<file path="src/rtl/fifo_umbral_pkg.sv">
// Shared defaults and types for the fifo_umbral queue block.
// The FIFO_UMBRAL_HWM_EN macro adds a high-water-mark output to the interface and top.
package fifo_umbral_pkg;

    localparam int DATA_W = 6;
    localparam int ADDR_W = 3;
    localparam int U_W    = 4;
    localparam int DEPTH  = 1 << ADDR_W;

    typedef enum logic [1:0] {
        ERR_NONE = 2'd0,
        ERR_OVF  = 2'd1,
        ERR_UNF  = 2'd2
    } err_cause_e;

endpackage

</file>
<file path="src/rtl/fifo_umbral_if.sv">
// Push/pop/threshold bundle between a queue user (master) and fifo_umbral (slave).
// With FIFO_UMBRAL_HWM_EN defined, the bundle also carries the high-water mark.
interface fifo_umbral_if #(
    parameter int DATA_W = fifo_umbral_pkg::DATA_W,
    parameter int ADDR_W = fifo_umbral_pkg::ADDR_W,
    parameter int U_W    = fifo_umbral_pkg::U_W
);
    import fifo_umbral_pkg::*;

    logic              wr_en;
    logic [DATA_W-1:0] data_in;
    logic              rd_en;
    logic [DATA_W-1:0] data_out;
    logic              valid_out;
    logic [U_W-1:0]    umbral_alto;
    logic [U_W-1:0]    umbral_bajo;
    logic [ADDR_W:0]   count;
    logic              empty;
    logic              full;
    logic              almost_full;
    logic              almost_empty;
    logic              error;
`ifdef FIFO_UMBRAL_HWM_EN
    logic [ADDR_W:0]   hwm;
`endif

    modport master (
        output wr_en, data_in, rd_en, umbral_alto, umbral_bajo,
        input  data_out, valid_out, count, empty, full,
        input  almost_full, almost_empty, error
`ifdef FIFO_UMBRAL_HWM_EN
        , input hwm
`endif
    );

    modport slave (
        input  wr_en, data_in, rd_en, umbral_alto, umbral_bajo,
        output data_out, valid_out, count, empty, full,
        output almost_full, almost_empty, error
`ifdef FIFO_UMBRAL_HWM_EN
        , output hwm
`endif
    );

endinterface

</file>
<file path="src/rtl/fifo_umbral_mem.sv">
// Register file for the FIFO: synchronous write, registered read that holds
// its last word when no read is issued.
module fifo_umbral_mem #(
    parameter int DATA_W = fifo_umbral_pkg::DATA_W,
    parameter int ADDR_W = fifo_umbral_pkg::ADDR_W
) (
    input  logic              clk,
    input  logic              reset,
    input  logic              wr_en_i,
    input  logic [ADDR_W-1:0] wr_addr_i,
    input  logic [DATA_W-1:0] wr_data_i,
    input  logic              rd_en_i,
    input  logic [ADDR_W-1:0] rd_addr_i,
    output logic [DATA_W-1:0] rd_data_o
);
    import fifo_umbral_pkg::*;

    logic [DATA_W-1:0] mem_q [1 << ADDR_W];
    logic [DATA_W-1:0] rd_data_q;

    // Contents are deliberately not reset so the array maps onto RAM.
    always_ff @(posedge clk) begin
        if (wr_en_i) begin
            mem_q[wr_addr_i] <= wr_data_i;
        end
    end

    always_ff @(posedge clk) begin
        if (reset) begin
            rd_data_q <= '0;
        end else if (rd_en_i) begin
            rd_data_q <= mem_q[rd_addr_i];
        end
    end

    assign rd_data_o = rd_data_q;

endmodule

</file>
<file path="src/rtl/fifo_umbral.sv">
// Synchronous FIFO with live almost-full/almost-empty thresholds and a sticky error flag.
// Define FIFO_UMBRAL_HWM_EN to add the registered high-water-mark output.
module fifo_umbral #(
    parameter int DATA_W = fifo_umbral_pkg::DATA_W,
    parameter int ADDR_W = fifo_umbral_pkg::ADDR_W,
    parameter int U_W    = fifo_umbral_pkg::U_W
) (
    input  logic          clk,
    input  logic          reset,
    fifo_umbral_if.slave  bus
);
    import fifo_umbral_pkg::*;

    localparam logic [ADDR_W:0] DEPTH_CNT = (ADDR_W + 1)'(1 << ADDR_W);

    logic [ADDR_W-1:0] wr_ptr_q, wr_ptr_d;
    logic [ADDR_W-1:0] rd_ptr_q, rd_ptr_d;
    logic [ADDR_W:0]   count_q, count_d;
    logic              valid_q;
    logic              error_q, error_d;
    logic              is_empty, is_full;
    logic              do_wr, do_rd, ovf, unf;
    logic [U_W-1:0]    count_ext;

    assign is_empty = (count_q == '0);
    assign is_full  = (count_q == DEPTH_CNT);

    // A read alongside a write on a full queue frees the slot the write lands in.
    assign do_rd = bus.rd_en && !is_empty;
    assign do_wr = bus.wr_en && (!is_full || bus.rd_en);
    assign ovf   = bus.wr_en && is_full && !bus.rd_en;
    assign unf   = bus.rd_en && is_empty;

    always_comb begin
        wr_ptr_d = wr_ptr_q + ADDR_W'(do_wr);
        rd_ptr_d = rd_ptr_q + ADDR_W'(do_rd);
        count_d  = count_q;
        case ({do_wr, do_rd})
            2'b10:   count_d = count_q + 1'b1;
            2'b01:   count_d = count_q - 1'b1;
            default: count_d = count_q;
        endcase
        error_d = error_q | ovf | unf;
    end

    always_ff @(posedge clk) begin
        if (reset) begin
            wr_ptr_q <= '0;
            rd_ptr_q <= '0;
            count_q  <= '0;
            valid_q  <= 1'b0;
            error_q  <= 1'b0;
        end else begin
            wr_ptr_q <= wr_ptr_d;
            rd_ptr_q <= rd_ptr_d;
            count_q  <= count_d;
            valid_q  <= do_rd;
            error_q  <= error_d;
        end
    end

    fifo_umbral_mem #(
        .DATA_W (DATA_W),
        .ADDR_W (ADDR_W)
    ) u_mem (
        .clk       (clk),
        .reset     (reset),
        .wr_en_i   (do_wr && !reset),
        .wr_addr_i (wr_ptr_q),
        .wr_data_i (bus.data_in),
        .rd_en_i   (do_rd && !reset),
        .rd_addr_i (rd_ptr_q),
        .rd_data_o (bus.data_out)
    );

    // Thresholds are compared live against the zero-extended occupancy.
    assign count_ext        = U_W'(count_q);
    assign bus.count        = count_q;
    assign bus.empty        = is_empty;
    assign bus.full         = is_full;
    assign bus.almost_full  = (count_ext >= bus.umbral_alto);
    assign bus.almost_empty = (count_ext <= bus.umbral_bajo);
    assign bus.valid_out    = valid_q;
    assign bus.error        = error_q;

`ifdef FIFO_UMBRAL_HWM_EN
    logic [ADDR_W:0] hwm_q, hwm_d;

    assign hwm_d = (count_d > hwm_q) ? count_d : hwm_q;

    always_ff @(posedge clk) begin
        if (reset) begin
            hwm_q <= '0;
        end else begin
            hwm_q <= hwm_d;
        end
    end

    assign bus.hwm = hwm_q;
`endif

endmodule

</file>
<file path="src/flat_wrapper.sv">
// flat-port wrapper written by rule: the top's interface ports become plain ports
module fifo_umbral_flat import fifo_umbral_pkg::*;
#(
    parameter int DATA_W = fifo_umbral_pkg::DATA_W,
    parameter int ADDR_W = fifo_umbral_pkg::ADDR_W,
    parameter int U_W    = fifo_umbral_pkg::U_W
)
  (clk, reset, bus_wr_en, bus_data_in, bus_rd_en, bus_umbral_alto, bus_umbral_bajo, bus_data_out, bus_valid_out, bus_count, bus_empty, bus_full, bus_almost_full, bus_almost_empty, bus_error);
  fifo_umbral_if #(.DATA_W(DATA_W), .ADDR_W(ADDR_W), .U_W(U_W)) bus_i ();
  input  logic clk;
  input  logic reset;
  input wire logic [$bits(bus_i.wr_en)-1:0] bus_wr_en;
  input wire logic [$bits(bus_i.data_in)-1:0] bus_data_in;
  input wire logic [$bits(bus_i.rd_en)-1:0] bus_rd_en;
  input wire logic [$bits(bus_i.umbral_alto)-1:0] bus_umbral_alto;
  input wire logic [$bits(bus_i.umbral_bajo)-1:0] bus_umbral_bajo;
  output wire logic [$bits(bus_i.data_out)-1:0] bus_data_out;
  output wire logic [$bits(bus_i.valid_out)-1:0] bus_valid_out;
  output wire logic [$bits(bus_i.count)-1:0] bus_count;
  output wire logic [$bits(bus_i.empty)-1:0] bus_empty;
  output wire logic [$bits(bus_i.full)-1:0] bus_full;
  output wire logic [$bits(bus_i.almost_full)-1:0] bus_almost_full;
  output wire logic [$bits(bus_i.almost_empty)-1:0] bus_almost_empty;
  output wire logic [$bits(bus_i.error)-1:0] bus_error;
  assign bus_i.wr_en = bus_wr_en;
  assign bus_i.data_in = bus_data_in;
  assign bus_i.rd_en = bus_rd_en;
  assign bus_i.umbral_alto = bus_umbral_alto;
  assign bus_i.umbral_bajo = bus_umbral_bajo;
  assign bus_data_out = bus_i.data_out;
  assign bus_valid_out = bus_i.valid_out;
  assign bus_count = bus_i.count;
  assign bus_empty = bus_i.empty;
  assign bus_full = bus_i.full;
  assign bus_almost_full = bus_i.almost_full;
  assign bus_almost_empty = bus_i.almost_empty;
  assign bus_error = bus_i.error;
  fifo_umbral #(.DATA_W(DATA_W), .ADDR_W(ADDR_W), .U_W(U_W)) u_core (.clk(clk), .reset(reset), .bus(bus_i));
endmodule
</file>
<file path="config.mk">
export PLATFORM = ihp-sg13g2
export DESIGN_NAME = fifo_umbral_flat
export DESIGN_NICKNAME = d
export VERILOG_FILES = /design/src/rtl/fifo_umbral_pkg.sv /design/src/rtl/fifo_umbral_if.sv /design/src/rtl/fifo_umbral_mem.sv /design/src/rtl/fifo_umbral.sv /design/src/flat_wrapper.sv
export SDC_FILE = /design/constraint.sdc
export NUM_CORES = 1
export LEC_CHECK = 0
export ABC_AREA = 1
export BUFFER_PORTS_ARGS = -buffer_cell sg13g2_buf_4
export CORE_ASPECT_RATIO = 1.1
export CORE_MARGIN = 25
export CORE_UTILIZATION = 50
export DETAILED_ROUTE_END_ITERATION = 12
export PLACE_DENSITY = 0.83
export SLEW_MARGIN = 10
export SYNTH_ARGS = -nofsm -noshare
export SYNTH_HDL_FRONTEND = slang
export SYNTH_SLANG_ARGS = --single-unit
</file>
<file path="constraint.sdc">
create_clock -name clk -period 1.2 [get_ports clk]
set_clock_uncertainty 0.05 [all_clocks]
set_input_delay 0.12 -clock clk [delete_from_list [all_inputs] [get_ports clk]]
set_output_delay 0.12 -clock clk [all_outputs]
set_load 0.02 [all_outputs]
</file>
==> run metrics, run 1 <==
sequential area share after synthesis=0.540; Post-Syn Instances=approximately 390; Metal2 Wirelength=~7000 um; drt drc=0; post-synthesis cell area=~6000 um^2; DR vias/cell=around 5.7; Fmax=between 700 and 800 MHz; Core Box Area=about 11000 um^2; first-pass GRT wire length=between 15000 and 20000 um; reg2reg setup slack=-0.10 ns; Yosys warning total=1; layout cell share with drive strength beyond 1=0.215; Final nets=~570; GRT Resource Usage Total=0.0660; Mean Syn Cell Area=15.5 um^2; status=finished with violations; FF+latch count, synth=66; die area=around 25000 um^2; max-fanout violation count=1; Max IR drop VDD=a little over 9 mV; Setup Viol. Count Final=32; final worst slack=-0.192 ns; Die Y=roughly 160 um; pin count of the biggest net entering global routing=17; minimum clock period=around 1.4 ns; DRT iter0 DRCs=approximately 230; Hold/Removal Path Class=in2reg; static leakage=265 nW; startpoint types=flop; # clock sinks=66; Synth cell types=24; IO buf count=33; Top Ports=34; Crit Path Max Fanout=7; die width=between 150 and 200 um; worst slew pin tran=between 0.2 and 0.25 ns; pwr/cell area=787 nW/um^2; wirelength, routed=roughly 13000 um; gp weighted congestion=0.510; crit end category=primary output; register area=3240 um^2; Syn-to-layout area delta=35.4%; n_taps=0; register clock-pin slew on the reported worst setup and hold paths=roughly 0.030 ns; failing checks=fanout limit, setup timing; area of the multi-input gates=approximately 2400 um^2; Layout Utilization=0.714; DR WL Metal3=slightly above 5000 um; routed len/inst=22.8 um; CTS HTree Levels=4; Max clock buf depth=2; worst skew pair latency=between 0.3 and 0.4 ns; Final Max Slew Viols=0; Setup CP Type=reg2out; fillers=between 500 and 600; CP arrival=around 1.2 ns; Vias=3195; slew margin rel.=0.914; clk root buf=buf_4; DR top layer=Metal5; maxcap violations=0; DR WL Metal4=about 700 um; Antenna diodes=0; vias in the first global route=between 3000 and 4000; DR pass1 iterations=4; endpoints failing hold=0; dpl hpwl=roughly 8600 um; period utilization=1.16; worst path required time=approximately 1 ns; initial antenna violation count=0; CTS buffer count=17; CTS tree=done; FP Rows=29; Starting Density=0.527; Tot Pwr=6.39 mW; antenna-violating nets left=0; RSZ-0062 raised after global routing=yes; grt ovf=0
[worst max-delay path, cell delays in order (launching register included)]
cell and delay, ns:
dfrbpq_2 0.20, buf_8 0.09, inv_1 0.06, nor2_1 0.06, o21ai_1 0.07, o21ai_1 0.08, a21o_1 0.12, a22oi_1 0.08
buf_4 0.13
[routing by layer]
layer | up-vias | track usage
Metal5 | - | 0
Metal4 | 3 | 0.00201
Metal3 | 106 | 0.0966
Metal2 | 1471 | 0.176
Metal1 | 1615 | -
[stage by stage]
| step | hold slack [ns] | std cells | area [um^2] | TNS, ns | worst slack [ns] |
|---|---|---|---|---|---|
| after floorplan | 0.153 | 452 | 6460 | 0 | 0.0434 |
| after global placement | 0.228 | 504 | 7020 | 0 | 0.0242 |
| after detailed placement | 0.230 | 504 | 7020 | 0 | 0.0103 |
| after CTS | 0.0555 | 548 | 7750 | -0.134 | -0.101 |
| after global routing | 0.0623 | 563 | 8110 | -3.94 | -0.292 |
| final | 0.0606 | 563 | 8110 | -0.987 | -0.192 |
[cell usage after synthesis]
| library cell | instances | share of area |
|---|---|---|
| nand2_1 | 72 | 0.087 |
| o21ai_1 | 68 | 0.10 |
| dfrbpq_1 | 66 | 0.54 |
| nand3_1 | 36 | 0.055 |
| inv_1 | 35 | 0.032 |
| a21oi_1 | 29 | 0.044 |
| nand2b_1 | 25 | 0.038 |
| nor2_1 | 12 | 0.015 |
| buf_1 | 7 | 0.0085 |
| nor3_1 | 6 | 0.0091 |
| buf_2 | 5 | 0.0076 |
| buf_8 | 4 | 0.016 |
| a22oi_1 | 3 | 0.0054 |
| inv_2 | 3 | 0.0036 |
| nand2_2 | 3 | 0.0055 |
| nand3b_1 | 2 | 0.0042 |
| nor2_2 | 2 | 0.0036 |
| nor2b_1 | 2 | 0.0030 |
| nor3_2 | 2 | 0.0055 |
| a21o_1 | 1 | 0.0021 |
| a221oi_1 | 1 | 0.0024 |
| buf_16 | 1 | 0.0076 |
| dlygate4sd2_1 | 1 | 0.0024 |
| tiehi | 1 | 0.0012 |
[cell families (layout without fill, tap and decap cells)]
logic type / after synthesis / after routing / synth area share
DFF: 66 / 66 / 0.540
buffers and inverters: 56 / 167 / 0.0772
AOI/OAI and AO/OA: 102 / 102 / 0.157
and+or+nand+nor: 162 / 162 / 0.225
other: 1 / 66 / 0.00121
[cell type report]
class | instances | area share
clock buffer | 17 | 0.0483
clock inverter | 14 | 0.00939
inverter | 38 | 0.0280
multi-input combinational | 264 | 0.292
sequential | 66 | 0.399
tie | 66 | 0.0590
timing repair buffer | 98 | 0.163
[state kept, by name, summed over array words and instances (netlist names)]
name and flops:
u_core.bus.count 4, u_core.bus.error 1, u_core.bus.valid_out 1, u_core.rd_ptr_q 3, u_core.u_mem.mem_q 48, u_core.u_mem.rd_data_o 6
u_core.wr_ptr_q 3
[report_power, final]
group,switching (mW),internal [mW]
Clock,0.667,1.04
Sequential,0.134,3.43
Combinational,0.576,0.546
[path summary, 6_finish.rpt]
| kind | cells after the start | end | from |
|---|---|---|---|
| max | 8 | bus_almost_empty | u_core.bus.count[0] |
| min | 3 | u_core.u_mem.mem_q[2][0] | bus_data_in[0] |
| max reg2reg | 11 | u_core.bus.count[1] | u_core.bus.count[0] |
| min reg2reg | 2 | u_core.u_mem.mem_q[6][5] | u_core.u_mem.mem_q[6][5] |
[placed cells by master, fill, tap and decap left out, types with 18 or more instances in the layout]
cell and n:
dfrbpq_1 62, a21oi_1 27, nand2b_1 25, tiehi 66, o21ai_1 68, nand3_1 36
buf_8 34, inv_1 45, nand2_1 57, nand2_2 18, buf_4 33, buf_1 31
[repair_timing]
action / in CTS / in global routing
hold buffers: 3 / 0
setup buffers: 10 / 16
endpoints found under the setup margin: 12 / 58
pin swaps: 5 / 10
hold endpoints to repair: 4 / 0
resized for setup: 26 / 47
(Power assumes the default switching activity.)
==> inputs of run 2 (changes only) <==
--- a/config.mk
+++ b/config.mk
@@ -10,6 +10,7 @@
 export CORE_ASPECT_RATIO = 1.1
 export CORE_MARGIN = 25
 export CORE_UTILIZATION = 50
+export CTS_BUF_LIST = sg13g2_buf_8
 export DETAILED_ROUTE_END_ITERATION = 12
 export PLACE_DENSITY = 0.83
 export SLEW_MARGIN = 10
==> run 2 against run 1 <==
Effect of this change:
- the run still ends with fanout limit, setup timing unresolved
- die area stayed put
- via count is 3.9% lower
- setup slack better by 0.098 ns
- cell area is 3.3% lower
- sequential power hardly changed
- critical endpoint is now u_core.bus.count[1]
- largest cell class unchanged
- highest routed layer is now Metal4
==> run metrics, run 2 (synthesis gave the netlist of run 1 again) <==
startpoint types=flop; die area=25400 um^2 (unchanged); most frequent cells in the layout=o21ai_1, tiehi, dfrbpq_1; Final Instance Area=7840 um^2 (-3.3%); Reg with most FFs=u_core.u_mem.mem_q; CTS buffer count=17 (unchanged); worst skew pair latency=0.23 ns (-0.10 ns); n_taps=0 (unchanged); Antenna diodes=0 (unchanged); Top Ports=34 (unchanged); area post-placement=7020 um^2 (unchanged); DRT iter0 DRCs=179 (-23%); Tot Pwr=6.28 mW (-1.6%); GRT Resource Usage Total=0.0623 (-0.00363); Fmax=773 MHz (+7.6%); CP arrival=1.35 ns (+0.13 ns); DR pass1 iterations=4 (unchanged); Crit Path Max Fanout=4 (-3); commonest non-fill, non-tap cell in the layout=o21ai_1; Core Box Area=11400 um^2 (unchanged); Max clock buf depth=2 (unchanged); pwr/cell area=801 nW/um^2 (+1.8%); drt drc=0 (unchanged); slew margin rel.=0.912 (-0.00178); failing checks=fanout limit, setup timing; Setup CP Type=reg2reg; Final nets=551 (-3.2%); first-pass GRT wire length=17800 um (-5.2%); worst slew pin tran=0.221 ns (+0.00447 ns); pin count of the biggest net entering global routing=17 (unchanged); grt ovf=0 (unchanged); Max IR drop VDD=10.7 mV (+15%); vias in the first global route=2931 (-3.4%); maxcap violations=0 (unchanged); gp weighted congestion=0.510 (unchanged); endpoints failing hold=0 (unchanged); layout cell share with drive strength beyond 1=0.196 (-0.0186); Die Y=165 um (unchanged); max reg flops=48 (unchanged); Syn-to-layout area delta=30.9%; minimum clock period=1.29 ns (-0.0984 ns); initial antenna violation count=0 (unchanged); period utilization=1.08 (-0.0820); wirelength, routed=11900 um (-7.3%); CTS tree=done; DR vias/cell=5.63 (-0.77%); die width=154 um (unchanged); RSZ-0062 raised after global routing=yes; register clock-pin slew on the reported worst setup and hold paths=0.03 ns (about the same); IO buf count=33 (unchanged); status=finished with violations; worst path required time=1.25 ns (+0.22 ns); FP Rows=29 (unchanged); routed len/inst=21.9 um (-4.2%); dpl hpwl=8570 um (unchanged); static leakage=275 nW (+3.7%); antenna-violating nets left=0 (unchanged); crit end category=flop; Vias=3069 (-3.9%); CTS HTree Levels=4 (unchanged); Setup Viol. Count Final=12 (-63%); max-fanout violation count=1 (unchanged); hold_buf cts=0 (-3); Hold/Removal Path Class=in2reg; # clock sinks=66 (unchanged); clk root buf=buf_8; Final Max Slew Viols=0 (unchanged); final worst slack=-0.0940 ns (+0.0984 ns); Starting Density=0.527 (unchanged)
## run 2: changes by cell type in the layout (fill, tap and decap cells not counted), sizes merged
cell	change
buf	-15
dlygate4sd3	-3
## run 2: power breakdown
part	internal, mW	switching, mW	total, mW
logic	0.474	0.530	1.00
clock network	1.06	0.659	1.72
registers	3.43	0.129	3.56
## run 2: final timing paths
| path | from | endpoint | slack, ns | cells past startpoint |
|---|---|---|---|---|
| max | u_core.bus.count[1] | u_core.bus.count[1] | -0.09 | 10 |
| max reg2reg | u_core.bus.count[1] | u_core.bus.count[1] | -0.09 | 10 |
| min | reset | u_core.wr_ptr_q[0] | 0.04 | 2 |
| min reg2reg | u_core.u_mem.mem_q[4][5] | u_core.u_mem.mem_q[4][5] | 0.24 | 2 |
## run 2: worst max-delay path: stages (launching register included)
cell and delay, ns:
dfrbpq_2 0.19, buf_8 0.08, nor2_2 0.07, nand3_1 0.17, nand2_2 0.10, nand3_1 0.15, buf_1 0.12, a21oi_2 0.08
nand2_1 0.08, nand2_1 0.04, nor2_1 0.03
## run 2: stage by stage
| stage | setup TNS [ns] | hold WS, ns | worst slack [ns] | util | cells |
|---|---|---|---|---|---|
| 3_3_place_gp | 0 | 0.228 | 0.0242 | 0.618 | 504 |
| 2_1_floorplan | 0 | 0.153 | 0.0434 | - | 452 |
| 3_5_place_dp | 0 | 0.230 | 0.0103 | 0.618 | 504 |
| 4_1_cts | -0.0128 | 0.0151 | -0.0128 | 0.667 | 537 |
| 5_1_grt | -2.10 | 0.0399 | -0.180 | 0.690 | 545 |
| 6_report | -0.336 | 0.0377 | -0.0940 | 0.690 | 545 |
## run 2: timing repair
action,4_1_cts,5_1_grt
pin swaps,2,16
endpoints found under the setup margin,9,29
resized for setup,13,40
setup buffers,2,8
## run 2: cell type report
cell class | count | area [um^2]
fill | 525 | 3520
sequential | 66 | 3240
multi-input combinational | 264 | 2370
timing repair buffer | 80 | 1050
tie | 66 | 479
clock buffer | 17 | 401
inverter | 38 | 230
clock inverter | 14 | 76.2
## run 2: routing by layer
| metal | vias up | routed length, um | GRT usage |
|---|---|---|---|
| Metal1 | 1569 | - | - |
| Metal2 | 1376 | 6320 | 0.163 |
| Metal3 | 124 | 4890 | 0.0946 |
| Metal4 | 0 | 715 | 0 |
| Metal5 | - | 0 | 0 |
==> inputs of run 3 (changes only) <==
--- a/config.mk
+++ b/config.mk
@@ -8,10 +8,11 @@
 export ABC_AREA = 1
 export BUFFER_PORTS_ARGS = -buffer_cell sg13g2_buf_4
 export CORE_ASPECT_RATIO = 1.1
-export CORE_MARGIN = 25
+export CORE_MARGIN = 24
 export CORE_UTILIZATION = 50
 export CTS_BUF_LIST = sg13g2_buf_8
 export DETAILED_ROUTE_END_ITERATION = 12
+export GPL_TIMING_DRIVEN = 0
 export PLACE_DENSITY = 0.83
 export SLEW_MARGIN = 10
 export SYNTH_ARGS = -nofsm -noshare
==> constraint.sdc (replaced) <==
create_clock -name clk -period 1.6 [get_ports clk]
set_clock_uncertainty 0.05 [all_clocks]
set_input_delay 0.16 -clock clk [delete_from_list [all_inputs] [get_ports clk]]
set_output_delay 0.16 -clock clk [all_outputs]
set_load 0.02 [all_outputs]
==> run 3 against run 2 <==
Effect of this change:
- the run ends with fanout limit unresolved
- clock power decreased by 26%
- wire length decreased by 0.41%
- combinational power decreased by 31%
- final cell count decreased by 1.1%
- setup slack improved by 0.20 ns
- largest cell class unchanged
- largest power group unchanged
==> run metrics, run 3 (synthesis gave the netlist of run 1 again) <==
Core Box Area=11400 um^2 (+0.46%); CTS buffer count=17 (unchanged); Fmax=669 MHz (-13%); minimum clock period=1.49 ns (+0.201 ns); clk root buf=buf_8; Antenna diodes=0 (unchanged); post-placement worst setup slack=-0.0294 ns (-0.0396 ns); commonest non-fill, non-tap cell in the layout=nand2_1; slew margin rel.=0.917 (+0.00516); worst skew pair latency=0.22 ns (about the same); period utilization=0.934 (-0.144); crit end category=flop; GRT Resource Usage Total=0.0683 (+0.00592); Hold Path Depth=2 (unchanged); reg2reg setup slack=0.11 ns (+0.20 ns); CTS tree=done; FP Rows=29 (unchanged); Setup Viol. Count Final=0 (-12); fillers=562 (+7.0%); vias in the first global route=2997 (+2.3%); worst slew pin tran=0.208 ns (-0.0129 ns); RSZ-0062 raised after global routing=yes; Tot Pwr=4.63 mW (-26%); Final Instance Area=7620 um^2 (-2.9%); IO buf count=33 (unchanged); Reg-to-Reg End=u_core.u_mem.mem_q[4][4]; reg2reg path depth=10 (unchanged); Final Max Slew Viols=0 (unchanged); DRT iter0 DRCs=248 (+39%); fraction of Metal4 tracks used by global routing=0.00185 (+0.00185); Crit Path Max Fanout=8 (+4); worst setup path startpoint=u_core.bus.count[1]; Top Ports=34 (unchanged); antenna-violating nets left=0 (unchanged); max reg flops=48 (unchanged); CP arrival=1.53 ns (+0.18 ns); CP Capture Point=u_core.u_mem.mem_q[4][4]; # clock sinks=66 (unchanged); status=finished with violations; Setup CP Type=reg2reg; final worst slack=0.105 ns (+0.199 ns); die width=152 um (-1.3%); pwr/cell area=608 nW/um^2 (-24%); grt ovf=0 (unchanged); layout cell share with drive strength beyond 1=0.152 (-0.0442); failing checks=fanout limit; static leakage=286 nW (+3.9%); register clock-pin slew on the reported worst setup and hold paths=0.03 ns (about the same); drt drc=0 (unchanged); Die Y=163 um (-1.2%); max-fanout violation count=1 (unchanged); area post-placement=7080 um^2 (+0.85%); CTS HTree Levels=4 (unchanged); most frequent cells in the layout=nand2_1, o21ai_1, dfrbpq_1, tiehi, inv_1; maxcap violations=0 (unchanged); dpl hpwl=9070 um (+5.9%); first-pass GRT wire length=18900 um (+6.2%); Final nets=545 (-1.1%); die area=24800 um^2 (-2.5%); Syn-to-layout area delta=27.1%; gp weighted congestion=0.499 (-2.1%); endpoints failing hold=0 (unchanged); DR pass1 iterations=4 (unchanged); wirelength, routed=11900 um (-0.41%); pin count of the biggest net entering global routing=17 (unchanged); Vias=3044 (-0.81%); GRT Metal2 Usage=0.183 (+0.0195); Metal3 global-route usage=0.0991 (+0.00452); grt peak-use layer=Metal2; worst reg2reg startpoint=u_core.bus.count[1]; worst path required time=1.63 ns (+0.38 ns); setup tns final=0 ns (+0.336 ns); Max IR drop VDD=5.89 mV (-45%); Hold/Removal Path Class=in2reg; Reg with most FFs=u_core.u_mem.mem_q; n_taps=0 (unchanged); routed len/inst=22.0 um (+0.70%); Starting Density=0.525 (-0.00243); DR vias/cell=5.65 (+0.29%); Max clock buf depth=2 (unchanged); initial antenna violation count=0 (unchanged); startpoint types=flop
==> run 3: cell type report <==
cell class,count,area (um^2),share of cell area
sequential,66,3230,0.425
timing repair buffer,56,671,0.0882
clock inverter,14,76.2,0.0100
buffer,18,250,0.0329
multi-input combinational,264,2290,0.301
clock buffer,17,401,0.0527
tie,66,479,0.0629
inverter,38,212,0.0279
==> run 3: worst max-delay path, cell delays in order (launching register included) <==
cell,delay (ns)
dfrbpq_1,0.23
buf_16,0.10
buf_2,0.12
nor3_2,0.07
nand3b_1,0.08
inv_1,0.07
nor3_2,0.16
nand2_1,0.13
buf_2,0.12
buf_2,0.12
o21ai_1,0.12
==> run 3: worst min-delay path by stage <==
stage | start | end | slack [ns]
finish | reset | u_core.bus.valid_out | 0.1
global route | reset | u_core.bus.valid_out | 0.09
CTS | reset | u_core.bus.valid_out | 0.09
detailed placement | u_core.u_mem.mem_q[4][5] | u_core.u_mem.mem_q[4][5] | 0.23
global placement | u_core.u_mem.mem_q[4][5] | u_core.u_mem.mem_q[4][5] | 0.23
floorplan | reset | u_core.bus.valid_out | 0.19
==> run 3: power by group <==
part | switching (mW) | internal, mW
Combinational | 0.387 | 0.304
Clock | 0.485 | 0.798
Sequential | 0.0884 | 2.57
==> run 3: through the flow <==
stage	hold slack, ns	std cells	utilization
after floorplan	0.193	452	-
after global placement	0.226	485	0.608
after detailed placement	0.229	504	0.620
after CTS	0.0887	537	0.663
after global routing	0.0943	539	0.667
final	0.0983	539	0.667
==> run 3: per-layer routing <==
layer	vias up	share of wire	wire, um
Metal1	1553	-	-
Metal2	1379	0.55	6490
Metal3	112	0.40	4760
Metal4	0	0.052	622
Metal5	-	0	0
==> run 3: what timing repair did <==
item / 4_1_cts / 5_1_grt
endpoints found under the setup margin: 17 / 40
gates resized for setup: 0 / 11
pin swaps: 2 / 1
hold buffers: 0 / 0
setup buffers: 2 / 2
